This design was run with modified .lib files in place of the original ASAP7 PDK's. Gate delays, capacitances and power were changed (see the excerpt below), so these are not the results of the original ASAP7. The PDK's .lef, .gds and wire RC files are unchanged.

### config.mk
export PLATFORM = asap7
export DESIGN_NAME = uart_rx_framed
export DESIGN_NICKNAME = d
export VERILOG_FILES = /design/src/rtl/uart_pkg.sv /design/src/rtl/uart_bit_timer.sv /design/src/rtl/uart_rx_framed.sv
export SDC_FILE = /design/constraint.sdc
export NUM_CORES = 1
export LEC_CHECK = 0
export ABC_CLOCK_PERIOD_IN_PS = 187
export BUFFER_PORTS_ARGS = -buffer_cell BUFx2_ASAP7_75t_R
export CAP_MARGIN = 20
export CORE_ASPECT_RATIO = 1.4
export CORE_UTILIZATION = 50
export CORNER = TC
export DETAILED_ROUTE_END_ITERATION = 8
export PLACE_DENSITY_LB_ADDON = 0.3
export SLEW_MARGIN = 30
export SYNTH_ARGS = -nofsm -noshare
export SYNTH_HDL_FRONTEND = slang
export SYNTH_SLANG_ARGS = --single-unit
export TC_NLDM_LIB_FILES = /design/modified/asap7sc7p5t_AO_RVT_TT_nldm_211120.lib /design/modified/asap7sc7p5t_INVBUF_RVT_TT_nldm_220122.lib /design/modified/asap7sc7p5t_OA_RVT_TT_nldm_211120.lib /design/modified/asap7sc7p5t_SIMPLE_RVT_TT_nldm_211120.lib /design/modified/asap7sc7p5t_SEQ_RVT_TT_nldm_220123.lib
### constraint.sdc
# times in ps, capacitances in fF
create_clock -name clk -period 187 [get_ports clk]
set_clock_uncertainty 5 [all_clocks]
set_input_delay 9.35 -clock clk [delete_from_list [all_inputs] [get_ports clk]]
set_output_delay 9.35 -clock clk [all_outputs]
set_load 1 [all_outputs]
### src/rtl/uart_pkg.sv
// uart_pkg
//   Shared types and constants for the serial receive/transmit blocks.
//   parity_e   : frame parity mode (none / even / odd)
//   rx_state_e : receiver sequencing states
//   parityMismatch() : parity check for a completed data word
package uart_pkg;

    localparam int UART_DEFAULT_CLKS_PER_BIT = 260;

    typedef enum logic [1:0] {
        PAR_NONE = 2'd0,
        PAR_EVEN = 2'd1,
        PAR_ODD  = 2'd2
    } parity_e;

    typedef enum logic [2:0] {
        RX_IDLE      = 3'd0,
        RX_START     = 3'd1,
        RX_DATA      = 3'd2,
        RX_PARITY    = 3'd3,
        RX_STOP      = 3'd4,
        RX_DELIVER   = 3'd5,
        RX_WAIT_HIGH = 3'd6
    } rx_state_e;

    // dataXor is the XOR of all received data bits. Even parity expects
    // dataXor ^ sample == 0, odd parity expects it to be 1.
    function automatic logic parityMismatch(input logic dataXor, input logic sample,
                                            input parity_e mode);
        return (dataXor ^ sample) != (mode == PAR_ODD);
    endfunction

endpackage

### src/rtl/uart_bit_timer.sv
// uart_bit_timer
//   Bit-period timer for UART sequencing. Counts clk cycles from 0 and raises
//   sampleTick for one cycle at the sample point, then wraps to 0 so a state
//   that spans several bits keeps ticking once per bit period.
// Ports
//   clk        in   system clock
//   reset      in   asynchronous, active-high reset
//   clear      in   hold the counter at 0 (no tick while asserted)
//   halfSel    in   1: tick at CLKS_PER_BIT/2-1, 0: tick at CLKS_PER_BIT-1
//   sampleTick out  one-cycle sample strobe
module uart_bit_timer #(
    parameter int CLKS_PER_BIT = 260
) (
    input  logic clk,
    input  logic reset,
    input  logic clear,
    input  logic halfSel,
    output logic sampleTick
);

    localparam int CW = $clog2(CLKS_PER_BIT);
    localparam logic [CW-1:0] FULL_LAST = CW'(CLKS_PER_BIT - 1);
    localparam logic [CW-1:0] HALF_LAST = CW'(CLKS_PER_BIT / 2 - 1);

    logic [CW-1:0] count;
    logic [CW-1:0] target;

    assign target     = halfSel ? HALF_LAST : FULL_LAST;
    assign sampleTick = !clear && (count == target);

    always_ff @(posedge clk or posedge reset) begin
        if (reset) begin
            count <= '0;
        end else if (clear || sampleTick) begin
            count <= '0;
        end else begin
            count <= count + CW'(1);
        end
    end

endmodule

### src/rtl/uart_rx_framed.sv
// uart_rx_framed
//   Framed UART receiver: 2-flop input synchroniser, start-bit glitch
//   rejection, configurable data/parity/stop format, parity/framing/break
//   status and a valid/ready output handshake with overrun reporting.
// Ports
//   clk           in   system clock
//   reset         in   asynchronous, active-high reset
//   uart_rx       in   serial line, idle high, asynchronous to clk
//   rx_data       out  received word, bit 0 = first bit on the line
//   rx_valid      out  word available, held until accepted
//   rx_ready      in   consumer accepts when rx_valid & rx_ready
//   rx_parity_err out  parity mismatch for rx_data (qualified by rx_valid)
//   rx_frame_err  out  a stop bit sampled low (qualified by rx_valid)
//   rx_break      out  every data/parity/stop sample low (qualified by rx_valid)
//   rx_overrun    out  one-cycle pulse: completed frame dropped, old word held
//   rx_busy       out  receiver not idle
//
// state        | meaning
// RX_IDLE      | line idle, waiting for falling edge on synchronised line
// RX_START     | half-bit wait, re-check start bit to reject glitches
// RX_DATA      | sample DATA_BITS data bits, LSB first
// RX_PARITY    | sample parity bit and compare against data
// RX_STOP      | sample STOP_BITS stop bits, low sample flags framing error
// RX_DELIVER   | one cycle: hand the word to the output registers
// RX_WAIT_HIGH | line still low after frame (break), wait for it to rise
module uart_rx_framed
    import uart_pkg::*;
#(
    parameter int CLKS_PER_BIT = UART_DEFAULT_CLKS_PER_BIT,
    parameter int DATA_BITS    = 8,
    parameter int PARITY       = 0,
    parameter int STOP_BITS    = 1
) (
    input  logic                 clk,
    input  logic                 reset,
    input  logic                 uart_rx,
    output logic [DATA_BITS-1:0] rx_data,
    output logic                 rx_valid,
    input  logic                 rx_ready,
    output logic                 rx_parity_err,
    output logic                 rx_frame_err,
    output logic                 rx_break,
    output logic                 rx_overrun,
    output logic                 rx_busy
);

    if (DATA_BITS < 5 || DATA_BITS > 9) begin : gBadDataBits
        $error("uart_rx_framed: DATA_BITS must be 5..9");
    end
    if (PARITY < 0 || PARITY > 2) begin : gBadParity
        $error("uart_rx_framed: PARITY must be 0, 1 or 2");
    end
    if (STOP_BITS < 1 || STOP_BITS > 2) begin : gBadStopBits
        $error("uart_rx_framed: STOP_BITS must be 1 or 2");
    end
    if (CLKS_PER_BIT < 8) begin : gBadClksPerBit
        $error("uart_rx_framed: CLKS_PER_BIT must be >= 8");
    end

    localparam int            IW        = $clog2(DATA_BITS);
    localparam logic [IW-1:0] LAST_BIT  = IW'(DATA_BITS - 1);
    localparam logic          LAST_STOP = (STOP_BITS == 2);
    localparam logic          PAR_ON    = (PARITY != 0);
    localparam parity_e       PAR_MODE  = (PARITY == 2) ? PAR_ODD :
                                          ((PARITY == 1) ? PAR_EVEN : PAR_NONE);

    rx_state_e            state;
    logic                 rxSync1;
    logic                 rxS;
    logic [IW-1:0]        bitIdx;
    logic                 stopIdx;
    logic [DATA_BITS-1:0] shiftData;
    logic                 parErr;
    logic                 frameErr;
    logic                 allLow;
    logic                 sampleTick;
    logic                 timerClear;

    // Every transition out of a timed state happens on a tick, which already
    // wraps the counter; the untimed states hold it cleared so the count is 0
    // on entry to every state.
    assign timerClear = (state == RX_IDLE) || (state == RX_DELIVER) ||
                        (state == RX_WAIT_HIGH);

    uart_bit_timer #(
        .CLKS_PER_BIT(CLKS_PER_BIT)
    ) uBitTimer (
        .clk       (clk),
        .reset     (reset),
        .clear     (timerClear),
        .halfSel   (state == RX_START),
        .sampleTick(sampleTick)
    );

    assign rx_busy = (state != RX_IDLE);

    always_ff @(posedge clk or posedge reset) begin
        if (reset) begin
            rxSync1       <= 1'b1;
            rxS           <= 1'b1;
            state         <= RX_IDLE;
            bitIdx        <= '0;
            stopIdx       <= 1'b0;
            shiftData     <= '0;
            parErr        <= 1'b0;
            frameErr      <= 1'b0;
            allLow        <= 1'b0;
            rx_data       <= '0;
            rx_valid      <= 1'b0;
            rx_parity_err <= 1'b0;
            rx_frame_err  <= 1'b0;
            rx_break      <= 1'b0;
            rx_overrun    <= 1'b0;
        end else begin
            rxSync1    <= uart_rx;
            rxS        <= rxSync1;
            rx_overrun <= 1'b0;

            // Plain acceptance; a delivery in the same cycle is handled below
            // and keeps rx_valid high with the new word.
            if (state != RX_DELIVER && rx_valid && rx_ready) begin
                rx_valid <= 1'b0;
            end

            case (state)
                RX_IDLE: begin
                    if (!rxS) begin
                        state <= RX_START;
                    end
                end

                RX_START: begin
                    if (sampleTick) begin
                        if (rxS) begin
                            state <= RX_IDLE;
                        end else begin
                            state    <= RX_DATA;
                            bitIdx   <= '0;
                            stopIdx  <= 1'b0;
                            parErr   <= 1'b0;
                            frameErr <= 1'b0;
                            allLow   <= 1'b1;
                        end
                    end
                end

                RX_DATA: begin
                    if (sampleTick) begin
                        shiftData[bitIdx] <= rxS;
                        if (rxS) begin
                            allLow <= 1'b0;
                        end
                        if (bitIdx == LAST_BIT) begin
                            state <= PAR_ON ? RX_PARITY : RX_STOP;
                        end else begin
                            bitIdx <= bitIdx + IW'(1);
                        end
                    end
                end

                RX_PARITY: begin
                    if (sampleTick) begin
                        parErr <= parityMismatch(^shiftData, rxS, PAR_MODE);
                        if (rxS) begin
                            allLow <= 1'b0;
                        end
                        state <= RX_STOP;
                    end
                end

                RX_STOP: begin
                    if (sampleTick) begin
                        if (!rxS) begin
                            frameErr <= 1'b1;
                        end else begin
                            allLow <= 1'b0;
                        end
                        if (stopIdx == LAST_STOP) begin
                            state <= RX_DELIVER;
                        end else begin
                            stopIdx <= stopIdx + 1'b1;
                        end
                    end
                end

                RX_DELIVER: begin
                    if (!rx_valid || rx_ready) begin
                        rx_data       <= shiftData;
                        rx_parity_err <= parErr;
                        rx_frame_err  <= frameErr;
                        rx_break      <= allLow;
                        rx_valid      <= 1'b1;
                    end else begin
                        rx_overrun <= 1'b1;
                    end
                    // A line still low here is a break or a held-low line;
                    // do not mistake it for the next start bit.
                    state <= rxS ? RX_IDLE : RX_WAIT_HIGH;
                end

                RX_WAIT_HIGH: begin
                    if (rxS) begin
                        state <= RX_IDLE;
                    end
                end

                default: begin
                    state <= RX_IDLE;
                end
            endcase
        end
    end

endmodule

### asap7_excerpts/config.mk
# Excerpt of asap7/config.mk
# The design's config.mk overrides what is set with ?=.
export DONT_USE_CELLS          = *x1p*_ASAP7* *xp*_ASAP7*
export DONT_USE_CELLS          += SDF* ICG*
export IO_PLACER_H             ?= M4
export IO_PLACER_V             ?= M5
export PLACE_DENSITY ?= 0.60
export MIN_ROUTING_LAYER       ?= M2
export MIN_CLK_ROUTING_LAYER   ?= M4
export MAX_ROUTING_LAYER       ?= M7
### asap7_excerpts/tech.lef
# Excerpt of asap7/lef/asap7_tech_1x_201209.lef
LAYER M1
  TYPE ROUTING ;
  DIRECTION VERTICAL ;
  PITCH 0.036 ;
  WIDTH 0.018 ;
END M1
LAYER M2
  TYPE ROUTING ;
  DIRECTION HORIZONTAL ;
  WIDTH 0.018 ;
  PITCH 0.045 0.036 ;
END M2
LAYER M3
  TYPE ROUTING ;
  DIRECTION VERTICAL ;
  PITCH 0.036 ;
  WIDTH 0.018 ;
END M3
LAYER M4
  TYPE ROUTING ;
  DIRECTION HORIZONTAL ;
  PITCH 0.048 ;
  WIDTH 0.024 ;
END M4
LAYER M5
  TYPE ROUTING ;
  DIRECTION VERTICAL ;
  PITCH 0.048 ;
  WIDTH 0.024 ;
END M5
LAYER M6
  TYPE ROUTING ;
  DIRECTION HORIZONTAL ;
  PITCH 0.064 ;
  WIDTH 0.032 ;
END M6
LAYER M7
  TYPE ROUTING ;
  DIRECTION VERTICAL ;
  PITCH 0.064 ;
  WIDTH 0.032 ;
  TYPE ROUTING ;
  DIRECTION VERTICAL ;
END M7
# Excerpt of asap7/lef/asap7sc7p5t_28_R_1x_220121a.lef
SITE asap7sc7p5t
  CLASS CORE ;
  SIZE 0.054 BY 0.270 ;
END asap7sc7p5t
### asap7_excerpts/setRC.tcl
# Excerpt of asap7/setRC.tcl
# Resistance in kohm and capacitance in fF, per um of wire. Final timing uses extracted values instead.
set_layer_rc -layer M2 -resistance 4.62311E-02 -capacitance 1.84542E-01
set_layer_rc -layer M3 -resistance 3.63251E-02 -capacitance 1.53955E-01
set_layer_rc -layer M4 -resistance 2.03083E-02 -capacitance 1.89434E-01
set_layer_rc -layer M5 -resistance 1.93005E-02 -capacitance 1.71593E-01
set_layer_rc -layer M6 -resistance 1.18619E-02 -capacitance 1.76146E-01
set_layer_rc -layer M7 -resistance 1.25311E-02 -capacitance 1.47030E-01
set_wire_rc -signal -resistance 3.23151E-02 -capacitance 1.73323E-01
set_wire_rc -clock -resistance 5.13971E-02 -capacitance 1.44549E-01
### asap7_excerpts/modified/cells.lib
/* Modified .lib (not the original ASAP7 values) */
/* Excerpt of the modified library that the flow read. It holds, for a selection of cell families,
   the type with the most total area after synthesis of the first run. Some cells of the worst setup
   path after layout of the first run are included. Some of that path's arcs have their delay table,
   with only the index points near the path's slews and loads. Where several tables fit an arc's
   edges, the slowest sets its delay; tables that set no delay on this path are left out. The other
   tables are samples, cut to their first index points. Units and nominal conditions, the same in
   each file, are given once. Everything else is left out. */
/* /design/modified/asap7sc7p5t_AO_RVT_TT_nldm_211120.lib (modified) */
library (asap7sc7p5t_AO_RVT_TT_nldm_211120) {
  delay_model : table_lookup;
  capacitive_load_unit (1,ff);
  leakage_power_unit : "1pW";
  time_unit : "1ps";
  voltage_unit : "1V";
  nom_voltage : 0.7;
  lu_table_template (delay_template_7x7_x1) {
    variable_1 : input_net_transition;
    variable_2 : total_output_net_capacitance;
  }
  cell (AO21x1_ASAP7_75t_R) {
    area : 0.08748;
    leakage_power () {
      value : 72.7998;
    }
    pin (Y) {
      direction : output;
      function : "(A1 * A2) + (B)";
      timing () {
        related_pin : "A1";
        timing_sense : positive_unate;
        timing_type : combinational;
        cell_rise (delay_template_7x7_x1) {
          index_1 ("5, 10");
          index_2 ("0.72, 1.44");
          values ( \
            "10.2654, 12.2802", \
            "10.9475, 12.9613" \
          );
        }
      }
    }
    pin (A1) {
      direction : input;
      capacitance : 0.728393;
      rise_capacitance : 0.728393;
      fall_capacitance : 0.717197;
    }
    pin (A2) {
      direction : input;
      capacitance : 0.746726;
      rise_capacitance : 0.746726;
      fall_capacitance : 0.746189;
    }
    pin (B) {
      direction : input;
      capacitance : 0.747665;
      rise_capacitance : 0.739508;
      fall_capacitance : 0.747665;
    }
  }
}
/* /design/modified/asap7sc7p5t_INVBUF_RVT_TT_nldm_220122.lib (modified) */
library (asap7sc7p5t_INVBUF_RVT_TT_nldm_211120) {
  lu_table_template (delay_template_7x7_x1) {
    variable_1 : input_net_transition;
    variable_2 : total_output_net_capacitance;
  }
  cell (BUFx6f_ASAP7_75t_R) {
    area : 0.1458;
    leakage_power () {
      value : 184.172;
    }
    pin (Y) {
      direction : output;
      function : "A";
      timing () {
        related_pin : "A";
        timing_sense : positive_unate;
        timing_type : combinational;
        cell_rise (delay_template_7x7_x1) {
          index_1 ("5, 10, 20");
          index_2 ("2.88, 5.76, 11.52");
          values ( \
            "12.6325, 14.7149, 18.3721", \
            "14.1211, 16.1993, 19.8617", \
            "16.9639, 19.0337, 22.6809" \
          );
        }
      }
    }
    pin (A) {
      direction : input;
      capacitance : 1.23896;
      rise_capacitance : 1.23774;
      fall_capacitance : 1.23896;
    }
  }
  cell (INVx1_ASAP7_75t_R) {
    area : 0.04374;
    leakage_power () {
      value : 22.5099;
    }
    pin (Y) {
      direction : output;
      function : "!A";
    }
    pin (A) {
      direction : input;
      capacitance : 0.613729;
      rise_capacitance : 0.613729;
      fall_capacitance : 0.613451;
    }
  }
  cell (INVx2_ASAP7_75t_R) {
    area : 0.05832;
    pin (Y) {
      direction : output;
      function : "!A";
      timing () {
        related_pin : "A";
        timing_sense : negative_unate;
        timing_type : combinational;
        cell_fall (delay_template_7x7_x1) {
          index_1 ("10, 20, 40, 80");
          index_2 ("1.44, 2.88");
          values ( \
            "4.45894, 6.00202", \
            "5.853, 7.91621", \
            "7.68588, 10.5376", \
            "10.028, 13.9727" \
          );
        }
      }
    }
    pin (A) {
      direction : input;
      capacitance : 1.18088;
      rise_capacitance : 1.18088;
      fall_capacitance : 1.17969;
    }
  }
}
/* /design/modified/asap7sc7p5t_OA_RVT_TT_nldm_211120.lib (modified) */
library (asap7sc7p5t_OA_RVT_TT_nldm_211120) {
  lu_table_template (delay_template_7x7_x1) {
    variable_1 : input_net_transition;
    variable_2 : total_output_net_capacitance;
  }
  power_lut_template (power_template_7x7_x1) {
    variable_1 : input_transition_time;
    variable_2 : total_output_net_capacitance;
  }
  cell (OA21x2_ASAP7_75t_R) {
    area : 0.10206;
    leakage_power () {
      value : 67.5724;
    }
    pin (Y) {
      direction : output;
      function : "(A1 * B) + (A2 * B)";
      timing () {
        related_pin : "B";
        timing_sense : positive_unate;
        timing_type : combinational;
        when : "(A1 * !A2)";
        cell_fall (delay_template_7x7_x1) {
          index_1 ("5, 10, 20, 40");
          index_2 ("1.44, 2.88, 5.76, 11.52");
          values ( \
            "17.5853, 20.6925, 26.0524, 36.0488", \
            "19.4585, 22.5628, 27.9216, 37.9954", \
            "23.1998, 26.3041, 31.6838, 41.694", \
            "29.5303, 32.7526, 38.2276, 48.2462" \
          );
        }
      }
      internal_power () {
        related_pin : "B";
        when : "(!A1 * A2)";
        rise_power (power_template_7x7_x1) {
          index_1 ("5, 10, 20");
          index_2 ("1.44, 2.88");
          values ( \
            "0.127008, 0.133145", \
            "0.1243, 0.130253", \
            "0.12124, 0.123996" \
          );
        }
      }
    }
    pin (A1) {
      direction : input;
      capacitance : 0.671168;
      rise_capacitance : 0.662045;
      fall_capacitance : 0.671168;
    }
    pin (A2) {
      direction : input;
      capacitance : 0.707718;
      rise_capacitance : 0.706548;
      fall_capacitance : 0.707718;
    }
    pin (B) {
      direction : input;
      capacitance : 0.692911;
      rise_capacitance : 0.692911;
      fall_capacitance : 0.683784;
    }
  }
}
/* /design/modified/asap7sc7p5t_SIMPLE_RVT_TT_nldm_211120.lib (modified) */
library (asap7sc7p5t_SIMPLE_RVT_TT_nldm_211120) {
  lu_table_template (delay_template_7x7_x1) {
    variable_1 : input_net_transition;
    variable_2 : total_output_net_capacitance;
  }
  power_lut_template (power_template_7x7_x1) {
    variable_1 : input_transition_time;
    variable_2 : total_output_net_capacitance;
  }
  cell (AND3x1_ASAP7_75t_R) {
    area : 0.08748;
    leakage_power () {
      value : 74.5624;
    }
    pin (Y) {
      direction : output;
      function : "(A * B * C)";
      timing () {
        related_pin : "A";
        timing_sense : positive_unate;
        timing_type : combinational;
        cell_rise (delay_template_7x7_x1) {
          index_1 ("5, 10, 20");
          index_2 ("0.72, 1.44, 2.88");
          values ( \
            "19.4938, 22.8602, 28.6172", \
            "20.6471, 24.0555, 29.7465", \
            "23.1979, 26.5084, 32.2554" \
          );
        }
      }
    }
    pin (A) {
      direction : input;
      capacitance : 0.55437;
      rise_capacitance : 0.553756;
      fall_capacitance : 0.55437;
    }
    pin (B) {
      direction : input;
      capacitance : 0.519834;
      rise_capacitance : 0.519834;
      fall_capacitance : 0.508635;
    }
    pin (C) {
      direction : input;
      capacitance : 0.519153;
      rise_capacitance : 0.519153;
      fall_capacitance : 0.50692;
    }
  }
  cell (MAJx2_ASAP7_75t_R) {
    area : 0.13122;
    leakage_power () {
      value : 72.7572;
    }
    pin (Y) {
      direction : output;
      function : "(A * B) + (A * C) + (B * C)";
      timing () {
        related_pin : "A";
        timing_sense : positive_unate;
        timing_type : combinational;
        cell_rise (delay_template_7x7_x1) {
          index_1 ("5, 10");
          index_2 ("1.44, 2.88, 5.76");
          values ( \
            "14.6104, 17.2029, 21.6049", \
            "15.6049, 18.1923, 22.5941" \
          );
        }
      }
    }
    pin (A) {
      direction : input;
      capacitance : 0.729094;
      rise_capacitance : 0.72865;
      fall_capacitance : 0.729094;
    }
    pin (B) {
      direction : input;
      capacitance : 1.37581;
      rise_capacitance : 1.3649;
      fall_capacitance : 1.37581;
    }
    pin (C) {
      direction : input;
      capacitance : 1.16999;
      rise_capacitance : 1.16999;
      fall_capacitance : 1.16898;
    }
  }
  cell (NAND2x1_ASAP7_75t_R) {
    area : 0.08748;
    leakage_power () {
      value : 56.566;
    }
    pin (Y) {
      direction : output;
      function : "(!A) + (!B)";
      timing () {
        related_pin : "A";
        timing_sense : negative_unate;
        timing_type : combinational;
        cell_rise (delay_template_7x7_x1) {
          index_1 ("5, 10");
          index_2 ("0.72, 1.44");
          values ( \
            "6.12249, 7.87137", \
            "7.13457, 8.94086" \
          );
        }
      }
      internal_power () {
        related_pin : "B";
        rise_power (power_template_7x7_x1) {
          index_1 ("5, 10");
          index_2 ("0.72, 1.44, 2.88");
          values ( \
            "0.126032, 0.131045, 0.135106", \
            "0.121074, 0.125002, 0.129545" \
          );
        }
      }
    }
    pin (A) {
      direction : input;
      capacitance : 0.960478;
      rise_capacitance : 0.960478;
      fall_capacitance : 0.925352;
    }
    pin (B) {
      direction : input;
      capacitance : 0.960621;
      rise_capacitance : 0.959178;
      fall_capacitance : 0.960621;
    }
  }
  cell (NOR2x1_ASAP7_75t_R) {
    area : 0.08748;
    leakage_power () {
      value : 40.2108;
    }
    pin (Y) {
      direction : output;
      function : "(!A * !B)";
      timing () {
        related_pin : "A";
        timing_sense : negative_unate;
        timing_type : combinational;
        cell_rise (delay_template_7x7_x1) {
          index_1 ("5, 10, 20");
          index_2 ("0.72, 1.44, 2.88");
          values ( \
            "7.02708, 9.15136, 13.3362", \
            "8.16553, 10.3066, 14.5132", \
            "9.97305, 12.3555, 16.5847" \
          );
        }
      }
    }
    pin (A) {
      direction : input;
      capacitance : 1.23167;
      rise_capacitance : 1.1854;
      fall_capacitance : 1.23167;
    }
    pin (B) {
      direction : input;
      capacitance : 1.25113;
      rise_capacitance : 1.25113;
      fall_capacitance : 1.24809;
    }
  }
  cell (OR3x1_ASAP7_75t_R) {
    area : 0.08748;
    leakage_power () {
      value : 40.5025;
    }
    pin (Y) {
      direction : output;
      function : "(A) + (B) + (C)";
    }
    pin (A) {
      direction : input;
      capacitance : 0.851773;
      rise_capacitance : 0.851773;
      fall_capacitance : 0.848753;
    }
    pin (B) {
      direction : input;
      capacitance : 0.796409;
      rise_capacitance : 0.78011;
      fall_capacitance : 0.796409;
    }
    pin (C) {
      direction : input;
      capacitance : 0.796821;
      rise_capacitance : 0.779001;
      fall_capacitance : 0.796821;
    }
  }
  cell (OR4x1_ASAP7_75t_R) {
    area : 0.10206;
    pin (Y) {
      direction : output;
      function : "(A) + (B) + (C) + (D)";
      timing () {
        related_pin : "B";
        timing_sense : positive_unate;
        timing_type : combinational;
        cell_fall (delay_template_7x7_x1) {
          index_1 ("10, 20, 40");
          index_2 ("0.72, 1.44, 2.88");
          values ( \
            "22.6273, 25.2378, 29.4586", \
            "24.0232, 26.6267, 30.8471", \
            "26.9932, 29.5879, 33.8342" \
          );
        }
      }
    }
    pin (A) {
      direction : input;
      capacitance : 0.858492;
      rise_capacitance : 0.858492;
      fall_capacitance : 0.853197;
    }
    pin (B) {
      direction : input;
      capacitance : 0.794671;
      rise_capacitance : 0.779147;
      fall_capacitance : 0.794671;
    }
    pin (C) {
      direction : input;
      capacitance : 0.788799;
      rise_capacitance : 0.773322;
      fall_capacitance : 0.788799;
    }
    pin (D) {
      direction : input;
      capacitance : 0.816814;
      rise_capacitance : 0.7989;
      fall_capacitance : 0.816814;
    }
  }
  cell (OR4x2_ASAP7_75t_R) {
    area : 0.11664;
    pin (Y) {
      direction : output;
      function : "(A) + (B) + (C) + (D)";
      timing () {
        related_pin : "A";
        timing_sense : positive_unate;
        timing_type : combinational;
        cell_fall (delay_template_7x7_x1) {
          index_1 ("20, 40");
          index_2 ("5.76, 11.52");
          values ( \
            "35.7008, 43.3852", \
            "39.2511, 46.9411" \
          );
        }
      }
    }
    pin (A) {
      direction : input;
      capacitance : 0.855723;
      rise_capacitance : 0.855723;
      fall_capacitance : 0.854261;
    }
    pin (B) {
      direction : input;
      capacitance : 0.794271;
      rise_capacitance : 0.777396;
      fall_capacitance : 0.794271;
    }
    pin (C) {
      direction : input;
      capacitance : 0.789587;
      rise_capacitance : 0.773201;
      fall_capacitance : 0.789587;
    }
    pin (D) {
      direction : input;
      capacitance : 0.814663;
      rise_capacitance : 0.796946;
      fall_capacitance : 0.814663;
    }
  }
  cell (OR5x1_ASAP7_75t_R) {
    area : 0.11664;
    pin (Y) {
      direction : output;
      function : "(A) + (B) + (C) + (D) + (E)";
      timing () {
        related_pin : "C";
        timing_sense : positive_unate;
        timing_type : combinational;
        cell_fall (delay_template_7x7_x1) {
          index_1 ("5, 10, 20");
          index_2 ("0.72, 1.44, 2.88, 5.76");
          values ( \
            "27.5423, 30.4481, 35.0875, 42.6863", \
            "28.2443, 31.1388, 35.7917, 43.3895", \
            "29.5436, 32.4472, 37.1051, 44.6942" \
          );
        }
      }
    }
    pin (A) {
      direction : input;
      capacitance : 0.743992;
      rise_capacitance : 0.743992;
      fall_capacitance : 0.742028;
    }
    pin (B) {
      direction : input;
      capacitance : 0.67632;
      rise_capacitance : 0.659745;
      fall_capacitance : 0.67632;
    }
    pin (C) {
      direction : input;
      capacitance : 0.673929;
      rise_capacitance : 0.656878;
      fall_capacitance : 0.673929;
    }
    pin (D) {
      direction : input;
      capacitance : 0.674836;
      rise_capacitance : 0.658139;
      fall_capacitance : 0.674836;
    }
    pin (E) {
      direction : input;
      capacitance : 0.728559;
      rise_capacitance : 0.710653;
      fall_capacitance : 0.728559;
    }
  }
  cell (TIEHIx1_ASAP7_75t_R) {
    area : 0.04374;
    leakage_power () {
      value : 0.377038;
    }
    pin (H) {
      direction : output;
      function : "1";
    }
  }
  cell (XNOR2x2_ASAP7_75t_R) {
    area : 0.16038;
    leakage_power () {
      value : 156.114;
    }
    pin (Y) {
      direction : output;
      function : "(A * B) + (!A * !B)";
      timing () {
        related_pin : "A";
        timing_sense : positive_unate;
        timing_type : combinational;
        when : "B";
        cell_rise (delay_template_7x7_x1) {
          index_1 ("5, 10");
          index_2 ("1.44, 2.88, 5.76");
          values ( \
            "15.194, 17.7582, 22.1617", \
            "15.9951, 18.559, 22.9634" \
          );
        }
      }
    }
    pin (A) {
      direction : input;
      capacitance : 0.924022;
      rise_capacitance : 0.919973;
      fall_capacitance : 0.924022;
    }
    pin (B) {
      direction : input;
      capacitance : 0.893331;
      rise_capacitance : 0.893331;
      fall_capacitance : 0.793982;
    }
  }
}
/* /design/modified/asap7sc7p5t_SEQ_RVT_TT_nldm_220123.lib (modified) */
library (asap7sc7p5t_SEQ_RVT_TT_nldm_220123) {
  lu_table_template (delay_template_7x7) {
    variable_1 : input_net_transition;
    variable_2 : total_output_net_capacitance;
  }
  power_lut_template (passive_power_template_7x1) {
    variable_1 : input_transition_time;
  }
  cell (DFFASRHQNx1_ASAP7_75t_R) {
    area : 0.37908;
    leakage_power () {
      value : 190.446;
    }
    pin (QN) {
      direction : output;
      function : "IQN";
      timing () {
        related_pin : "CLK";
        timing_sense : non_unate;
        timing_type : rising_edge;
        cell_rise (delay_template_7x7) {
          index_1 ("20, 40");
          index_2 ("1.44, 2.88, 5.76, 11.52");
          values ( \
            "40.0194, 45.561, 54.7281, 70.5224", \
            "43.6355, 49.1842, 58.3538, 74.1325" \
          );
        }
      }
    }
    pin (CLK) {
      direction : input;
      capacitance : 0.476786;
      rise_capacitance : 0.476786;
      fall_capacitance : 0.474929;
      internal_power () {
        when : "(!D * !RESETN * !SETN * !QN)";
        rise_power (passive_power_template_7x1) {
          index_1 ("5, 10, 20");
          values ( \
            "0.19759, 0.19544, 0.191829" \
          );
        }
      }
    }
    pin (D) {
      direction : input;
      capacitance : 0.578529;
      rise_capacitance : 0.578529;
      fall_capacitance : 0.575518;
    }
    pin (RESETN) {
      direction : input;
      capacitance : 0.761984;
      rise_capacitance : 0.761984;
      fall_capacitance : 0.759444;
    }
    pin (SETN) {
      direction : input;
      capacitance : 1.11183;
      rise_capacitance : 1.10956;
      fall_capacitance : 1.11183;
    }
    ff (IQN,IQNN) {
      clear : "!SETN";
      clocked_on : "CLK";
      next_state : "!D";
      preset : "!RESETN";
    }
  }
}
Results with the modified .lib:
; ---- Word-level counts from Yosys, hierarchy flattened
; Cells that the tools add are included.
[word_totals]
output_inout_bits = 14
regBits = 42
memories = 0
latch_bits = 0
mem_bits_ro = 0
mem_bits_rw = 0
elab_cells = 109
[op_classes]
magnitude_cmp = 2
addsub = 3
n_reduce_logical = 26
mul = 0
n_shift = 0
n_eq_ne = 22
muxes = 39
bitwise_logic = 1
div_mod_pow = 0
[ops]
columns = operator, n
row1 = $mux 3, 13
row2 = $pmux 3 s7, 1
row3 = $mux 9, 2
row4 = $ne 2x2->1 const B, 8
row5 = $mux 1, 15
row6 = $reduce_and 5->1, 3
row7 = $eq 3x3->1 const B, 4
row8 = $ne 2x1->1 const B, 5
row9 = $add 9x1->9 const B, 1
row10 = $eq 9x9->1, 1
row11 = $bwmux 8, 1
row12 = $pmux 1 s2, 4
row13 = $reduce_and 4->1, 2
row14 = $reduce_and 8->1, 1
row15 = $reduce_bool 2->1, 4
row16 = $reduce_xor 8->1, 1
row17 = $eq 3x2->1 const B, 2
row18 = $pmux 3 s2, 1
row19 = $logic_and 1x1->1, 4
row20 = $logic_or 1x1->1, 4
row21 = $lt 3x4->1 const B, 1
row22 = $reduce_and 2->1, 2
row23 = $add 3x1->3 const B, 1
row24 = $demux 1 s3, 1
row25 = 10 further kinds, 11

; ---- Longest topological paths before layout
; Gate-level depths: netlist of the first run.
[logic_depth]
word_depth = 7
depth_mapped = 8

; ---- By module
; Synthesis of the first run repeated with hierarchy kept, for this count alone.
[unflattened]
cells_unflattened = 226
area_unflattened_um2 = 33.505
[by_module_without_submodules]
columns = mod, cells_each, seq_area_each_um2, area_each_um2, instances
row1 = uart_rx_framed, 176, 12.131, 25.880, 1
row2 = uart_bit_timer, 50, 3.412, 7.625, 1

; ---- Worst setup path after synthesis of the first run
; OpenSTA, ideal clock, no wires.
[synth_timing]
path_type = reg2reg
from = register state[0]
to = register bitIdx[2]
t_required_ps = 163.5
setup_time_ps = 18.5
setup_slack_ps = -29.7
path_stages_with_launch = 9
t_arrival_ps = 193.2
synth_period_minus_slack_ps = 216.7
path_cell_list = DFFASRHQNx1 -> BUFx6f -> INVx5 -> AND3x4 -> OA21x2 -> NOR2x2 -> BUFx6f -> AND3x1 -> OAI21x1
[synth_between]
elab_chain_len = 7
[synth_rtl]
columns = element, line
row1 = "start, declared", uart_rx_framed.sv:67  ; rx_state_e state;
row2 = "start signal, assigned", uart_rx_framed.sv:154  ; state <= PAR_ON ? RX_PARITY : RX_STOP;
row3 = "start signal, assigned", uart_rx_framed.sv:198  ; state <= rxS ? RX_IDLE : RX_WAIT_HIGH;
row4 = "parallel branches: the longest is 7 deep, another holds $mux 9", n/a
row5 = "end signal, assigned", uart_rx_framed.sv:156  ; bitIdx <= bitIdx + IW'(1);
row6 = "end, declared", uart_rx_framed.sv:70  ; logic [IW-1:0] bitIdx;
; Parallel ways; which one is timed is not known.
; A chain may end at the register's enable or synchronous reset.

; ---- Worst setup path in the final report of the first run
[layout_timing]
from = register state[1]
to = register shiftData[4]
[layout_between]
elab_chain_len = 6
[layout_rtl]
columns = element, line
row1 = "parallel branches: the longest is 5 deep, another holds $mux 9", n/a
row2 = $reduce_and 2->1 (no source line) *, n/a
row3 = "end signal, assigned by index", uart_rx_framed.sv:149  ; shiftData[bitIdx] <= rxS;
row4 = "end, declared", uart_rx_framed.sv:72  ; logic [DATA_BITS-1:0] shiftData;
; Every way passes the cells marked *.

; ---- Use of the excerpt's cells after synthesis of the first run
[synth_cell_usage]
columns = lib_cell, n, area_um2
row1 = DFFASRHQNx1, 41, 15.542
row2 = NAND2x1, 28, 2.449
row3 = OA21x2, 20, 2.041
row4 = INVx1, 28, 1.225
row5 = OR3x1, 13, 1.137
row6 = XNOR2x2, 6, 0.962
row7 = AND3x1, 10, 0.875
row8 = AO21x1, 9, 0.787
row9 = OR5x1, 5, 0.583
row10 = BUFx6f, 3, 0.437
row11 = OR4x1, 4, 0.408
row12 = NOR2x1, 4, 0.350
row13 = MAJx2, 1, 0.131
row14 = OR4x2, 1, 0.117
row15 = INVx2, 1, 0.058
row16 = TIEHIx1, 1, 0.044
row17 = types not in the excerpt (15), 45, 5.001
row18 = total, 220, 32.149

; ---- Worst setup path after layout of the first run, arc by arc
; Loads are pin plus wire capacitance. Wire resistance can move a delay away from a plain table lookup.
[layout_path_start]
path_type = reg2reg
launch_clk_at_ps = 45.5
[layout_path_arcs]
columns = lib_cell, arc, edges, wire_delay_in_ps, in_slew_ps, load_cap_fF, cell_delay_ps, out_arrival_ps
row1 = DFFASRHQNx1, CLK to QN, rise to rise, 0.0, 31.1, 4.14, 51.4, 96.9
row2 = INVx2, A to Y, rise to fall, 0.4, 33.8, 1.72, 7.5, 104.8
row3 = OR5x1, C to Y, fall to fall, 0.2, 8.5, 1.87, 32.2, 137.2
row4 = OA21x2, B to Y, fall to fall, 0.1, 16.3, 7.00, 31.9, 169.2
row5 = OR4x2, A to Y, fall to fall, 0.9, 32.6, 5.87, 37.8, 207.9
row6 = OR4x1, B to Y, fall to fall, 0.7, 21.9, 0.83, 24.7, 233.2
row7 = OA21x2, B to Y, fall to fall, 0.1, 9.5, 0.80, 17.9, 251.2
[layout_capture]
t_arrival_ps = 251.3
t_required_ps = 223.6
setup_slack_ps = -27.7

Results with the modified .lib:
==> metrics.txt, run 1 <==
status finished with violations; violations in the final reports negative setup slack; CP endpoint kind register; count of yosys warnings during synthesis 1; Non-Filler Instances 411; deepest level of the CTS H-tree 2; final WL 592 µm; Slew Viols, Final 0; final instance area 44.0 µm²; share of synthesized area occupied by flip-flops and latches 0.483; instance area after placement 40.3 µm²; biggest area contributors in the synthesized netlist DFFASRHQNx1_ASAP7_75t_R 48%, NAND2x1_ASAP7_75t_R 7.6%, OA21x2_ASAP7_75t_R 6.3%; row count 34; highest-count cells in the layout ignoring fill and taps 48 x BUFx3_ASAP7_75t_R, 41 x DFFASRHQNx1_ASAP7_75t_R, 41 x TIEHIx1_ASAP7_75t_R, 28 x NAND2x1_ASAP7_75t_R, 28 x BUFx2_ASAP7_75t_R; FF/Latch Area 15.5 µm²; Clk pwr share 0.468; number of I/O pins 18; final cell utilization of the core 0.709; number of cells traversed by the worst hold path 6; final-layout fill cell count 317; routed wire length on M3 354 µm; gate count after technology mapping 220; final weighted congestion of routability-driven global placement 0.514; summed instance area of the synthesized netlist 32.1 µm²; hold path startpoint rx_ready; class of the most critical hold timing path input port to register; Power Dens Cells 5540 nW/µm²; worst-case vdd ir drop 0.00169 V; Iteration-0 DRC Markers 39; number of detailed-routing iterations run before antenna repair 4; headroom to the max-slew limit 0.766; final worst-path setup slack -27.7 ps; clock sinks 41; register bit total from synthesis 41; count of port buffers added during placement 17; worst path required time 224 ps; Comb power frac 0.082; area added between synthesis and finish 36.7%; async set-reset flop share out of synthesis 1.00; RSZ-0062 raised after global routing yes; synthesized area per cell 0.146 µm²; starting density of the core 0.519; M4 wire length 41 µm; reported leakage power 22.5 nW; remaining routing DRC violations 0; portion of total power attributed to sequential cells 0.451; DRT M2 WL 183 µm; Worst-Margin Slew 75.0 ps; placeable core region 62.0 µm²; Die Y-Extent 11.5 µm; via count of the first global-routing pass 2,356; number of cells traversed by the worst register-to-register path 6; library cell with the largest summed area after synthesis DFFASRHQNx1_ASAP7_75t_R; global-route congestion overflow total 0; Switching Share 0.400; net switching power 0.0974 mW; die extent in x 8.78 µm; count of endpoints failing hold in the final timing report 0; critical path type register to register; main flop type after synthesis DFFASRHQNx1_ASAP7_75t_R; detail-routed net length per standard cell 1.44 µm; most frequent standard cell in the layout excluding fill and tap cells BUFx3_ASAP7_75t_R; total die area 101 µm²; multi-input gate area in the final layout 15.3 µm²; end point of the most critical hold path rx_overrun; critical path launch point type register; data arrival time at the worst-slack endpoint 251 ps; post-detailed-route via-to-cell ratio 5.68; master cell of the clock root buffer BUFx2_ASAP7_75t_R; Worst R2R Setup Slack -28 ps; Fmax 4660 MHz; global-route usage over all layers 0.0776; placed cells 382; Clock Latency Late Sink 46 ps; placed wire-length estimate after detailed placement 430 µm; fraction of final layout cells sized beyond drive strength 1 0.426; count of endpoints failing setup in the final report 38; internal cell power 0.146 mW; vias post-DR 2,336; Final ANT Viol Nets 0; count of unique library cells instantiated by Yosys 31; min Tclk post-route 215 ps; maximum number of pins on one net before global-route repair 16; NumNets Final 347; count of antenna diodes in the layout 0; overall power of the completed layout 0.244 mW; clock tree from TritonCTS done; critical register-to-register path startpoint state[1]; maximum clock path buffer count 2; TritonCTS buffer count 5; fraction of post-synthesis cell area in the top cell type by area 0.483; critical register-to-register path endpoint shiftData[4]; first-pass GRT wire length 1010 µm; critical path peak fanout 5; max-cap check violation count 0; register clock-pin slew on the reported worst setup and hold paths 32 ps; fraction of the cycle the final worst path needs 1.15
==> synthesized netlist by cell type, drive strengths merged, types with 6 or more instances <==
master	count
XNOR2	6
AND2	8
AND3	11
OA21	20
AO21	9
BUF	8
OR3	13
INV	30
DFFASRHQN	41
NAND2	28
==> registers in the layout, indices dropped and copies added (netlist names) <==
| register | count |
|---|---|
| uBitTimer.count | 9 |
| rx_data | 8 |
| shiftData | 8 |
| bitIdx | 3 |
| state | 3 |
| allLow | 1 |
| frameErr | 1 |
| parErr | 1 |
| rxS | 1 |
| rxSync1 | 1 |
| rx_break | 1 |
| rx_frame_err | 1 |
| rx_overrun | 1 |
| rx_parity_err | 1 |
| rx_valid | 1 |
==> layout make-up <==
class / instances / share of cell area
sequential: 41 / 0.354
clock buffer: 6 / 0.0129
tie: 41 / 0.0408
clock inverter: 1 / 0.00166
inverter: 30 / 0.0322
tap: 68 / 0.0451
multi-input combinational: 143 / 0.348
timing repair buffer: 81 / 0.166
==> how the worst max path moves through the flow <==
stage                  start                 end  slack (ps)
floorplan           state[0]           bitIdx[2]         -26
global placement    state[0]  uBitTimer.count[5]         -25
detailed placement  state[0]  uBitTimer.count[5]         -30
CTS                 state[1]        shiftData[4]         -24
global route        state[0]        shiftData[4]         -28
finish              state[1]        shiftData[4]         -28
==> critical path, cell delays in order, from the launching register on <==
cell,delay (ps)
DFFASRHQNx1_ASAP7_75t_R,51
INVx2_ASAP7_75t_R,8
OR5x1_ASAP7_75t_R,32
OA21x2_ASAP7_75t_R,32
OR4x2_ASAP7_75t_R,38
OR4x1_ASAP7_75t_R,25
OA21x2_ASAP7_75t_R,18
==> routing by layer <==
layer / vias up / global-route usage / part of all wire
M7: - / 0 / 0
M6: 0 / 0 / 0
M5: 0 / 0.0199 / 0.022
M4: 13 / 0.0201 / 0.069
M3: 96 / 0.191 / 0.60
M2: 1287 / 0.139 / 0.31
M1: 940 / - / -
==> repair_timing <==
item | 4_1_cts | 5_1_grt
endpoints found under the hold margin | 14 | 0
gates cloned | 5 | 0
setup buffers | 9 | 1
pin swaps | 22 | 12
hold buffers | 7 | 0
gates resized for setup | 21 | 1
setup endpoints to repair | 38 | 38
==> power by group through the flow <==
| stage | registers (mW) | clock network [mW] | logic [mW] |
|---|---|---|---|
| floorplan | 0.114 | 0 | 0.0144 |
| global placement | 0.114 | 0 | 0.0177 |
| detailed placement | 0.114 | 0 | 0.0178 |
| CTS | 0.110 | 0.117 | 0.0196 |
| global route | 0.110 | 0.124 | 0.0215 |
| finish | 0.110 | 0.114 | 0.0199 |
==> metrics by stage <==
step	hold slack, ps	setup slack (ps)	setup TNS [ps]
finish	2.40	-27.7	-624
global route	0.534	-27.9	-737
CTS	1.13	-24.4	-504
detailed placement	11.2	-29.8	-626
global placement	11.1	-25.2	-541
floorplan	-2.39	-25.7	-428
==> cell families after synthesis <==
group	count (synthesis)	share of synthesized area
adders and majority gates	1	0.00408
xor gates and xnor gates	10	0.0499
buffers and inverters	38	0.0680
AOI/OAI and AO/OA	42	0.138
DFF	41	0.483
other	1	0.00136
and+or+nand+nor	87	0.255
Note: power is estimated with default switching activity, not from simulation.
==> inputs of run 2 (changes only) <==
--- a/config.mk
+++ b/config.mk
@@ -5,7 +5,7 @@
 export SDC_FILE = /design/constraint.sdc
 export NUM_CORES = 1
 export LEC_CHECK = 0
-export ABC_CLOCK_PERIOD_IN_PS = 187
+export ABC_CLOCK_PERIOD_IN_PS = 200
 export BUFFER_PORTS_ARGS = -buffer_cell BUFx2_ASAP7_75t_R
 export CAP_MARGIN = 20
 export CORE_ASPECT_RATIO = 1.4
@@ -13,6 +13,7 @@
 export CORNER = TC
 export DETAILED_ROUTE_END_ITERATION = 8
 export PLACE_DENSITY_LB_ADDON = 0.3
+export SETUP_SLACK_MARGIN = 2.0
 export SLEW_MARGIN = 30
 export SYNTH_ARGS = -nofsm -noshare
 export SYNTH_HDL_FRONTEND = slang
==> constraint.sdc (replaced) <==
# times in ps, capacitances in fF
create_clock -name clk -period 200 [get_ports clk]
set_clock_uncertainty 5 [all_clocks]
set_input_delay 10 -clock clk [delete_from_list [all_inputs] [get_ports clk]]
set_output_delay 10 -clock clk [all_outputs]
set_load 1 [all_outputs]
Results with the modified .lib:
==> run 2 against run 1 <==
Compared with the run above:
- the run still ends with negative setup slack unresolved
- setup slack improved by 17 ps
- wire length fell by 0.34%
- worst hold slack better by 1.7 ps
- combinational power decreased by 5%
- final area down 0.60%
- non-clock buffer count decreased by 4
- clock-buffer cell count grew 1
- register-to-register slack improved by 17 ps
- utilization down 0.42 points
- via count rose by 0.56%
- critical path type unchanged
- global-route usage down 0.34 points
==> metrics.txt, run 2 (synthesis results as in run 1) <==
Worst R2R Setup Slack -11 ps (+17 ps); Power Dens Cells 5270 nW/µm² (-4.9%); starting density of the core 0.519 (unchanged); largest incremental delay on the critical path 44 ps (-7 ps); Die Y-Extent 11.5 µm (unchanged); max-cap check violation count 0 (unchanged); clock tree from TritonCTS done; count of antenna diodes in the layout 0 (unchanged); largest registers ranked by flip-flop count uBitTimer.count x9, rx_data x8, shiftData x8; worst-case vdd ir drop 0.00275 V (+62%); via count of the first global-routing pass 2,336 (-0.85%); placed cells 378 (-1.0%); most frequent standard cell in the layout excluding fill and tap cells BUFx3_ASAP7_75t_R; Iteration-0 DRC Markers 58 (+49%); maximum clock path buffer count 2 (unchanged); maximum number of pins on one net before global-route repair 18 (+2); worst path required time 238 ps (+14 ps); final weighted congestion of routability-driven global placement 0.505 (-1.7%); TritonCTS buffer count 5 (unchanged); number of detailed-routing iterations run before antenna repair 3 (-1); reported leakage power 22.5 nW (-0.36%); clock sinks 41 (unchanged); Slew Viols, Final 0 (unchanged); global-route usage over all layers 0.0743 (-0.00337); highest-count cells in the layout ignoring fill and taps 42 x BUFx3_ASAP7_75t_R, 41 x DFFASRHQNx1_ASAP7_75t_R, 41 x TIEHIx1_ASAP7_75t_R, 30 x BUFx2_ASAP7_75t_R; Final ANT Viol Nets 0 (unchanged); vias post-DR 2,349 (+0.56%); fraction of final layout cells sized beyond drive strength 1 0.421 (-0.00507); total die area 101 µm² (unchanged); placeable core region 62.0 µm² (unchanged); final worst-path setup slack -11.0 ps (+16.7 ps); area added between synthesis and finish 35.9%; violations in the final reports negative setup slack; min Tclk post-route 211 ps (-3.69 ps); remaining routing DRC violations 0 (unchanged); NumNets Final 343 (-1.2%); fraction of the cycle the final worst path needs 1.06 (-0.0931); critical path launch point type register; routed wire length on M3 338 µm (-4.5%); Hold Slack 4.13 ps (+1.73 ps); count of endpoints failing setup in the final report 37 (-2.6%); row count 34 (unchanged); count of port buffers added during placement 17 (unchanged); number of cells traversed by the worst register-to-register path 7 (+1); class of the most critical hold timing path input port to register; number of cells traversed by the worst hold path 6 (unchanged); critical path peak fanout 5 (unchanged); RSZ-0062 raised after global routing yes; buffers plus inverters on the worst setup path 2 (+1); critical register-to-register path startpoint state[0]; critical path type register to register; number of flip-flops under the largest register name 9 (unchanged); status finished with violations; critical register-to-register path endpoint shiftData[4]; Worst-Margin Slew 81.0 ps (+5.94 ps); overall power of the completed layout 0.230 mW (-5.5%); post-detailed-route via-to-cell ratio 5.76 (+1.3%); headroom to the max-slew limit 0.747 (-0.0185); data arrival time at the worst-slack endpoint 249 ps (-2 ps); global-route congestion overflow total 0 (unchanged); M4 wire length 32 µm (-22%); top cell family by delay on the critical path simple AND/OR/NAND/NOR gates; die extent in x 8.78 µm (unchanged); hold path startpoint rx_ready; master cell of the clock root buffer BUFx2_ASAP7_75t_R; end point of the most critical hold path rx_overrun; Non-Filler Instances 408 (-0.73%); CP endpoint kind register; Placement Setup Slack -16.9 ps (+13.0 ps); first-pass GRT wire length 994 µm (-1.8%); most frequent cell on the critical path OA21x2_ASAP7_75t_R; critical path's slowest cell DFFASRHQNx1_ASAP7_75t_R; Top reg by flops uBitTimer.count; critical-path cell list BUFx6f, INVx5, AND3x4, OA21x2, OR4x2, OR4x1, OA21x2; DRT M2 WL 202 µm (+10%); Fmax 4740 MHz (+1.7%); placed wire-length estimate after detailed placement 417 µm (-3.0%); register clock-pin slew on the reported worst setup and hold paths 31 ps (about the same); detail-routed net length per standard cell 1.45 µm (+0.39%); deepest level of the CTS H-tree 2 (unchanged); count of endpoints failing hold in the final timing report 0 (unchanged); number of I/O pins 18 (unchanged); Clock Latency Late Sink 46 ps (about the same); final WL 590 µm (-0.34%)
-- run 2: changes by cell type in the layout (fill, tap and decap cells not counted), sizes merged --
cell  before  now
BUF       87   84
-- run 2: timing repair --
action / in CTS / in global routing
resized for setup: 15 / 7
setup buffers: 8 / 2
pin swaps: 23 / 9
setup endpoints to repair: 38 / 38
hold buffers: 7 / 1
endpoints found under the hold margin: 16 / 1
cloned: 4 / 1
-- run 2: layout make-up --
type,instances,area (µm²)
Fill cell,324,18.3
Clock buffer,7,0.612
Tie cell,41,1.79
Sequential cell,41,15.5
Inverter,30,1.40
Multi-Input combinational cell,143,15.1
Tap cell,68,1.98
Clock inverter,1,0.0729
Timing Repair Buffer,77,7.14
-- run 2: metal layers --
layer  part of all wire  global-route usage  vias to the layer above
M4                0.054              0.0193                       14
M2                 0.34               0.142                     1321
M5                0.027              0.0227                        0
M6                    0                   0                        0
M1                    -                   -                      933
M3                 0.57               0.173                       81
M7                    0                   0                        -
-- run 2: report_power, final --
part | internal (mW) | leakage [nW] | switching, mW
combinational | 0.00407 | 18.2 | 0.0149
sequential | 0.102 | 3.98 | 0.000314
clock | 0.0310 | 0.325 | 0.0777
-- run 2: worst max path at each step --
stage | cells past startpoint | slack (ps) | endpoint | startpoint
4_1_cts | 6 | -7 | shiftData[4] | uBitTimer.count[1]
2_1_floorplan | 8 | -13 | bitIdx[2] | state[0]
3_5_place_dp | 6 | -17 | uBitTimer.count[3] | state[0]
6_report | 7 | -11 | shiftData[4] | state[0]
5_1_grt | 7 | -14 | state[0] | uBitTimer.count[1]
3_3_place_gp | 6 | -13 | uBitTimer.count[5] | state[0]
-- run 2: worst register-to-register path: cells and delay by family (launching register included) --
family / cells / stage delay, ps
compound gates: 2 / 51
buf+inv: 2 / 23
simple gates: 3 / 85
flops: 1 / 44
-- run 2: stage by stage --
stage          area [µm²]   util  setup TNS, ps
3_3_place_gp         40.2  0.648           -139
4_1_cts              43.2  0.698           -104
2_1_floorplan        33.9      -           -104
6_report             43.7  0.705           -202
5_1_grt              43.7  0.705           -299
3_5_place_dp         40.2  0.648           -219
==> inputs of run 3 (changes only) <==
--- a/config.mk
+++ b/config.mk
@@ -5,7 +5,7 @@
 export SDC_FILE = /design/constraint.sdc
 export NUM_CORES = 1
 export LEC_CHECK = 0
-export ABC_CLOCK_PERIOD_IN_PS = 200
+export ABC_CLOCK_PERIOD_IN_PS = 230
 export BUFFER_PORTS_ARGS = -buffer_cell BUFx2_ASAP7_75t_R
 export CAP_MARGIN = 20
 export CORE_ASPECT_RATIO = 1.4
==> constraint.sdc (replaced) <==
# times in ps, capacitances in fF
create_clock -name clk -period 230 [get_ports clk]
set_clock_uncertainty 5 [all_clocks]
set_input_delay 11.5 -clock clk [delete_from_list [all_inputs] [get_ports clk]]
set_output_delay 11.5 -clock clk [all_outputs]
set_load 1 [all_outputs]
Results with the modified .lib:
==> run 3 against run 2 <==
Compared with the run above:
- the run now ends clean
- critical path type unchanged
- largest cell class unchanged
- sequential power shrank 13%
- clock power shrank 9%
- first-iteration DRC count shrank 38%
- highest routed layer unchanged
- critical path depth shrank 2
- global-route usage shrank 0.82 points
- clock-buffer cell count shrank 1
- wire length shrank 12%
- maximum frequency shrank 3.2%
==> metrics.txt, run 3 (synthesis results as in run 1) <==
clock sinks 41 (unchanged); net switching power 0.0837 mW (-9.9%); Iteration-0 DRC Markers 36 (-38%); headroom to the max-slew limit 0.705 (-0.0418); portion of total power attributed to sequential cells 0.437 (-0.009); highest-count cells in the layout ignoring fill and taps 41 x DFFASRHQNx1_ASAP7_75t_R, 41 x TIEHIx1_ASAP7_75t_R, 29 x BUFx2_ASAP7_75t_R, 28 x INVx1_ASAP7_75t_R, 28 x NAND2x1_ASAP7_75t_R; most frequent cell on the critical path OA21x2_ASAP7_75t_R; maximum number of pins on one net before global-route repair 23 (+5); area added between synthesis and finish 21.8%; final WL 517 µm (-12%); critical path launch point type register; NumNets Final 304 (-11%); final worst-path setup slack 12.0 ps (+23.0 ps); buffers plus inverters on the worst setup path 0 (-2); placed cells 353 (-6.6%); critical register-to-register path startpoint state[1]; top cell family by delay on the critical path simple AND/OR/NAND/NOR gates; vias post-DR 2,110 (-10%); count of port buffers added during placement 17 (unchanged); Clk pwr share 0.484 (+0.012); RSZ-0062 raised after global routing no; deepest level of the CTS H-tree 2 (unchanged); final instance area 39.1 µm² (-10%); class of the most critical hold timing path input port to register; status finished clean; Power Dens Cells 5210 nW/µm² (-1.1%); final cell utilization of the core 0.632 (-0.0734); Hold Slack 2.85 ps (-1.28 ps); worst path required time 269 ps (+31 ps); data arrival time at the worst-slack endpoint 257 ps (+8 ps); Final ANT Viol Nets 0 (unchanged); Non-Filler Instances 369 (-9.6%); largest registers ranked by flip-flop count uBitTimer.count x9, rx_data x8, shiftData x8; maximum clock path buffer count 2 (unchanged); total die area 101 µm² (unchanged); master cell of the clock root buffer BUFx2_ASAP7_75t_R; M4 wire length 36 µm (+13%); clock tree from TritonCTS done; post-detailed-route via-to-cell ratio 5.72 (-0.68%); row count 34 (unchanged); die extent in x 8.78 µm (unchanged); starting density of the core 0.519 (unchanged); Comb power frac 0.079 (-0.003); worst-case vdd ir drop 0.00189 V (-31%); Switching Share 0.410 (+0.00688); global-route usage over all layers 0.0660 (-0.00821); largest incremental delay on the critical path 55 ps (+11 ps); number of cells traversed by the worst register-to-register path 5 (-2); max-cap check violation count 0 (unchanged); placed wire-length estimate after detailed placement 404 µm (-3.1%); overall power of the completed layout 0.204 mW (-11%); Worst setup startpoint state[1]; Clock Latency Late Sink 47 ps (about the same); count of endpoints failing hold in the final timing report 0 (unchanged); critical register-to-register path endpoint shiftData[4]; number of cells traversed by the worst hold path 4 (-2); Fmax 4590 MHz (-3.2%); global-route congestion overflow total 0 (unchanged); min Tclk post-route 218 ps (+7.01 ps); reported leakage power 17.4 nW (-22%); routed wire length on M3 294 µm (-13%); count of endpoints failing setup in the final report 0 (-100%); final weighted congestion of routability-driven global placement 0.531 (+5.1%); Top reg by flops uBitTimer.count; internal cell power 0.120 mW (-12%); Slew Viols, Final 0 (unchanged); fraction of the cycle the final worst path needs 0.948 (-0.107); Worst R2R Setup Slack 12 ps (+23 ps); number of flip-flops under the largest register name 9 (unchanged); critical path type register to register; Die Y-Extent 11.5 µm (unchanged); remaining routing DRC violations 0 (unchanged); number of detailed-routing iterations run before antenna repair 3 (unchanged); fraction of final layout cells sized beyond drive strength 1 0.329 (-0.0917); placeable core region 62.0 µm² (unchanged); critical path peak fanout 8 (+3); DRT M2 WL 171 µm (-15%); critical-path cell list AND3x4, OA21x2, OR4x2, OR4x1, OA21x2; register clock-pin slew on the reported worst setup and hold paths 33 ps (about the same); instance area after placement 37.8 µm² (-5.9%); Worst-Margin Slew 94.4 ps (+13.4 ps); Setup TNS Final 0 ps (+202 ps); final-layout fill cell count 348 (+7.4%); number of cells on the critical path 5 (-2); Placement Setup Slack 7.50 ps (+24.4 ps); CP endpoint kind register; critical path's slowest cell DFFASRHQNx1_ASAP7_75t_R; count of antenna diodes in the layout 0 (unchanged); via count of the first global-routing pass 2,005 (-14%); number of I/O pins 18 (unchanged); worst setup path endpoint shiftData[4]; detail-routed net length per standard cell 1.40 µm (-3.1%); first-pass GRT wire length 871 µm (-12%); TritonCTS buffer count 5 (unchanged)
==> run 3: cell count changes in the layout (fill, tap and decap cells not counted), moves of 2 or more <==
cell                previous run  this run
BUFx3_ASAP7_75t_R             42        16
BUFx6f_ASAP7_75t_R            10         1
AND3x1_ASAP7_75t_R             7        10
AND3x4_ASAP7_75t_R             3         1
==> run 3: final cells by class <==
type	instances	area [µm²]	share of cell area
Clock buffer	6	0.569	0.0145
Clock inverter	2	0.146	0.00372
Inverter	30	1.39	0.0354
Multi-Input combinational cell	140	14.4	0.369
Sequential cell	41	15.5	0.397
Tap cell	68	1.98	0.0507
Tie cell	41	1.79	0.0458
Timing Repair Buffer	41	3.30	0.0842
==> run 3: metal layers <==
layer / up-vias / part of all wire / track usage
M7: - / 0 / 0
M6: 0 / 0 / 0
M5: 0 / 0.027 / 0.0211
M4: 13 / 0.070 / 0.0181
M2: 1165 / 0.33 / 0.127
M1: 851 / - / -
M3: 81 / 0.57 / 0.152
==> run 3: how the worst min path moves through the flow <==
stage / startpoint / end / slack (ps)
CTS: uart_rx / rxSync1 / 1
global placement: uart_rx / rxSync1 / 13
detailed placement: uart_rx / rxSync1 / 13
finish: uart_rx / rxSync1 / 3
global route: uart_rx / rxSync1 / 0.6
floorplan: uart_rx / rxSync1 / -0.2
==> run 3: power groups by stage <==
stage / clock [mW] / sequential [mW] / combinational, mW
global placement: 0 / 0.0925 / 0.0144
floorplan: 0 / 0.0925 / 0.0117
global route: 0.106 / 0.0891 / 0.0174
CTS: 0.102 / 0.0892 / 0.0158
detailed placement: 0 / 0.0925 / 0.0144
finish: 0.0987 / 0.0892 / 0.0161
==> run 3: what timing repair did <==
action | CTS | global route
endpoints found under the setup margin | 0 | 6
endpoints found under the hold margin | 17 | 0
resized for setup | 0 | 1
hold buffers | 7 | 0
setup buffers | 0 | 1
==> run 3: worst reg2reg max path: stages (launching register included) <==
cell and delay (ps):
DFFASRHQNx1_ASAP7_75t_R 55, AND3x4_ASAP7_75t_R 33, OA21x2_ASAP7_75t_R 39, OR4x2_ASAP7_75t_R 40, OR4x1_ASAP7_75t_R 26, OA21x2_ASAP7_75t_R 18
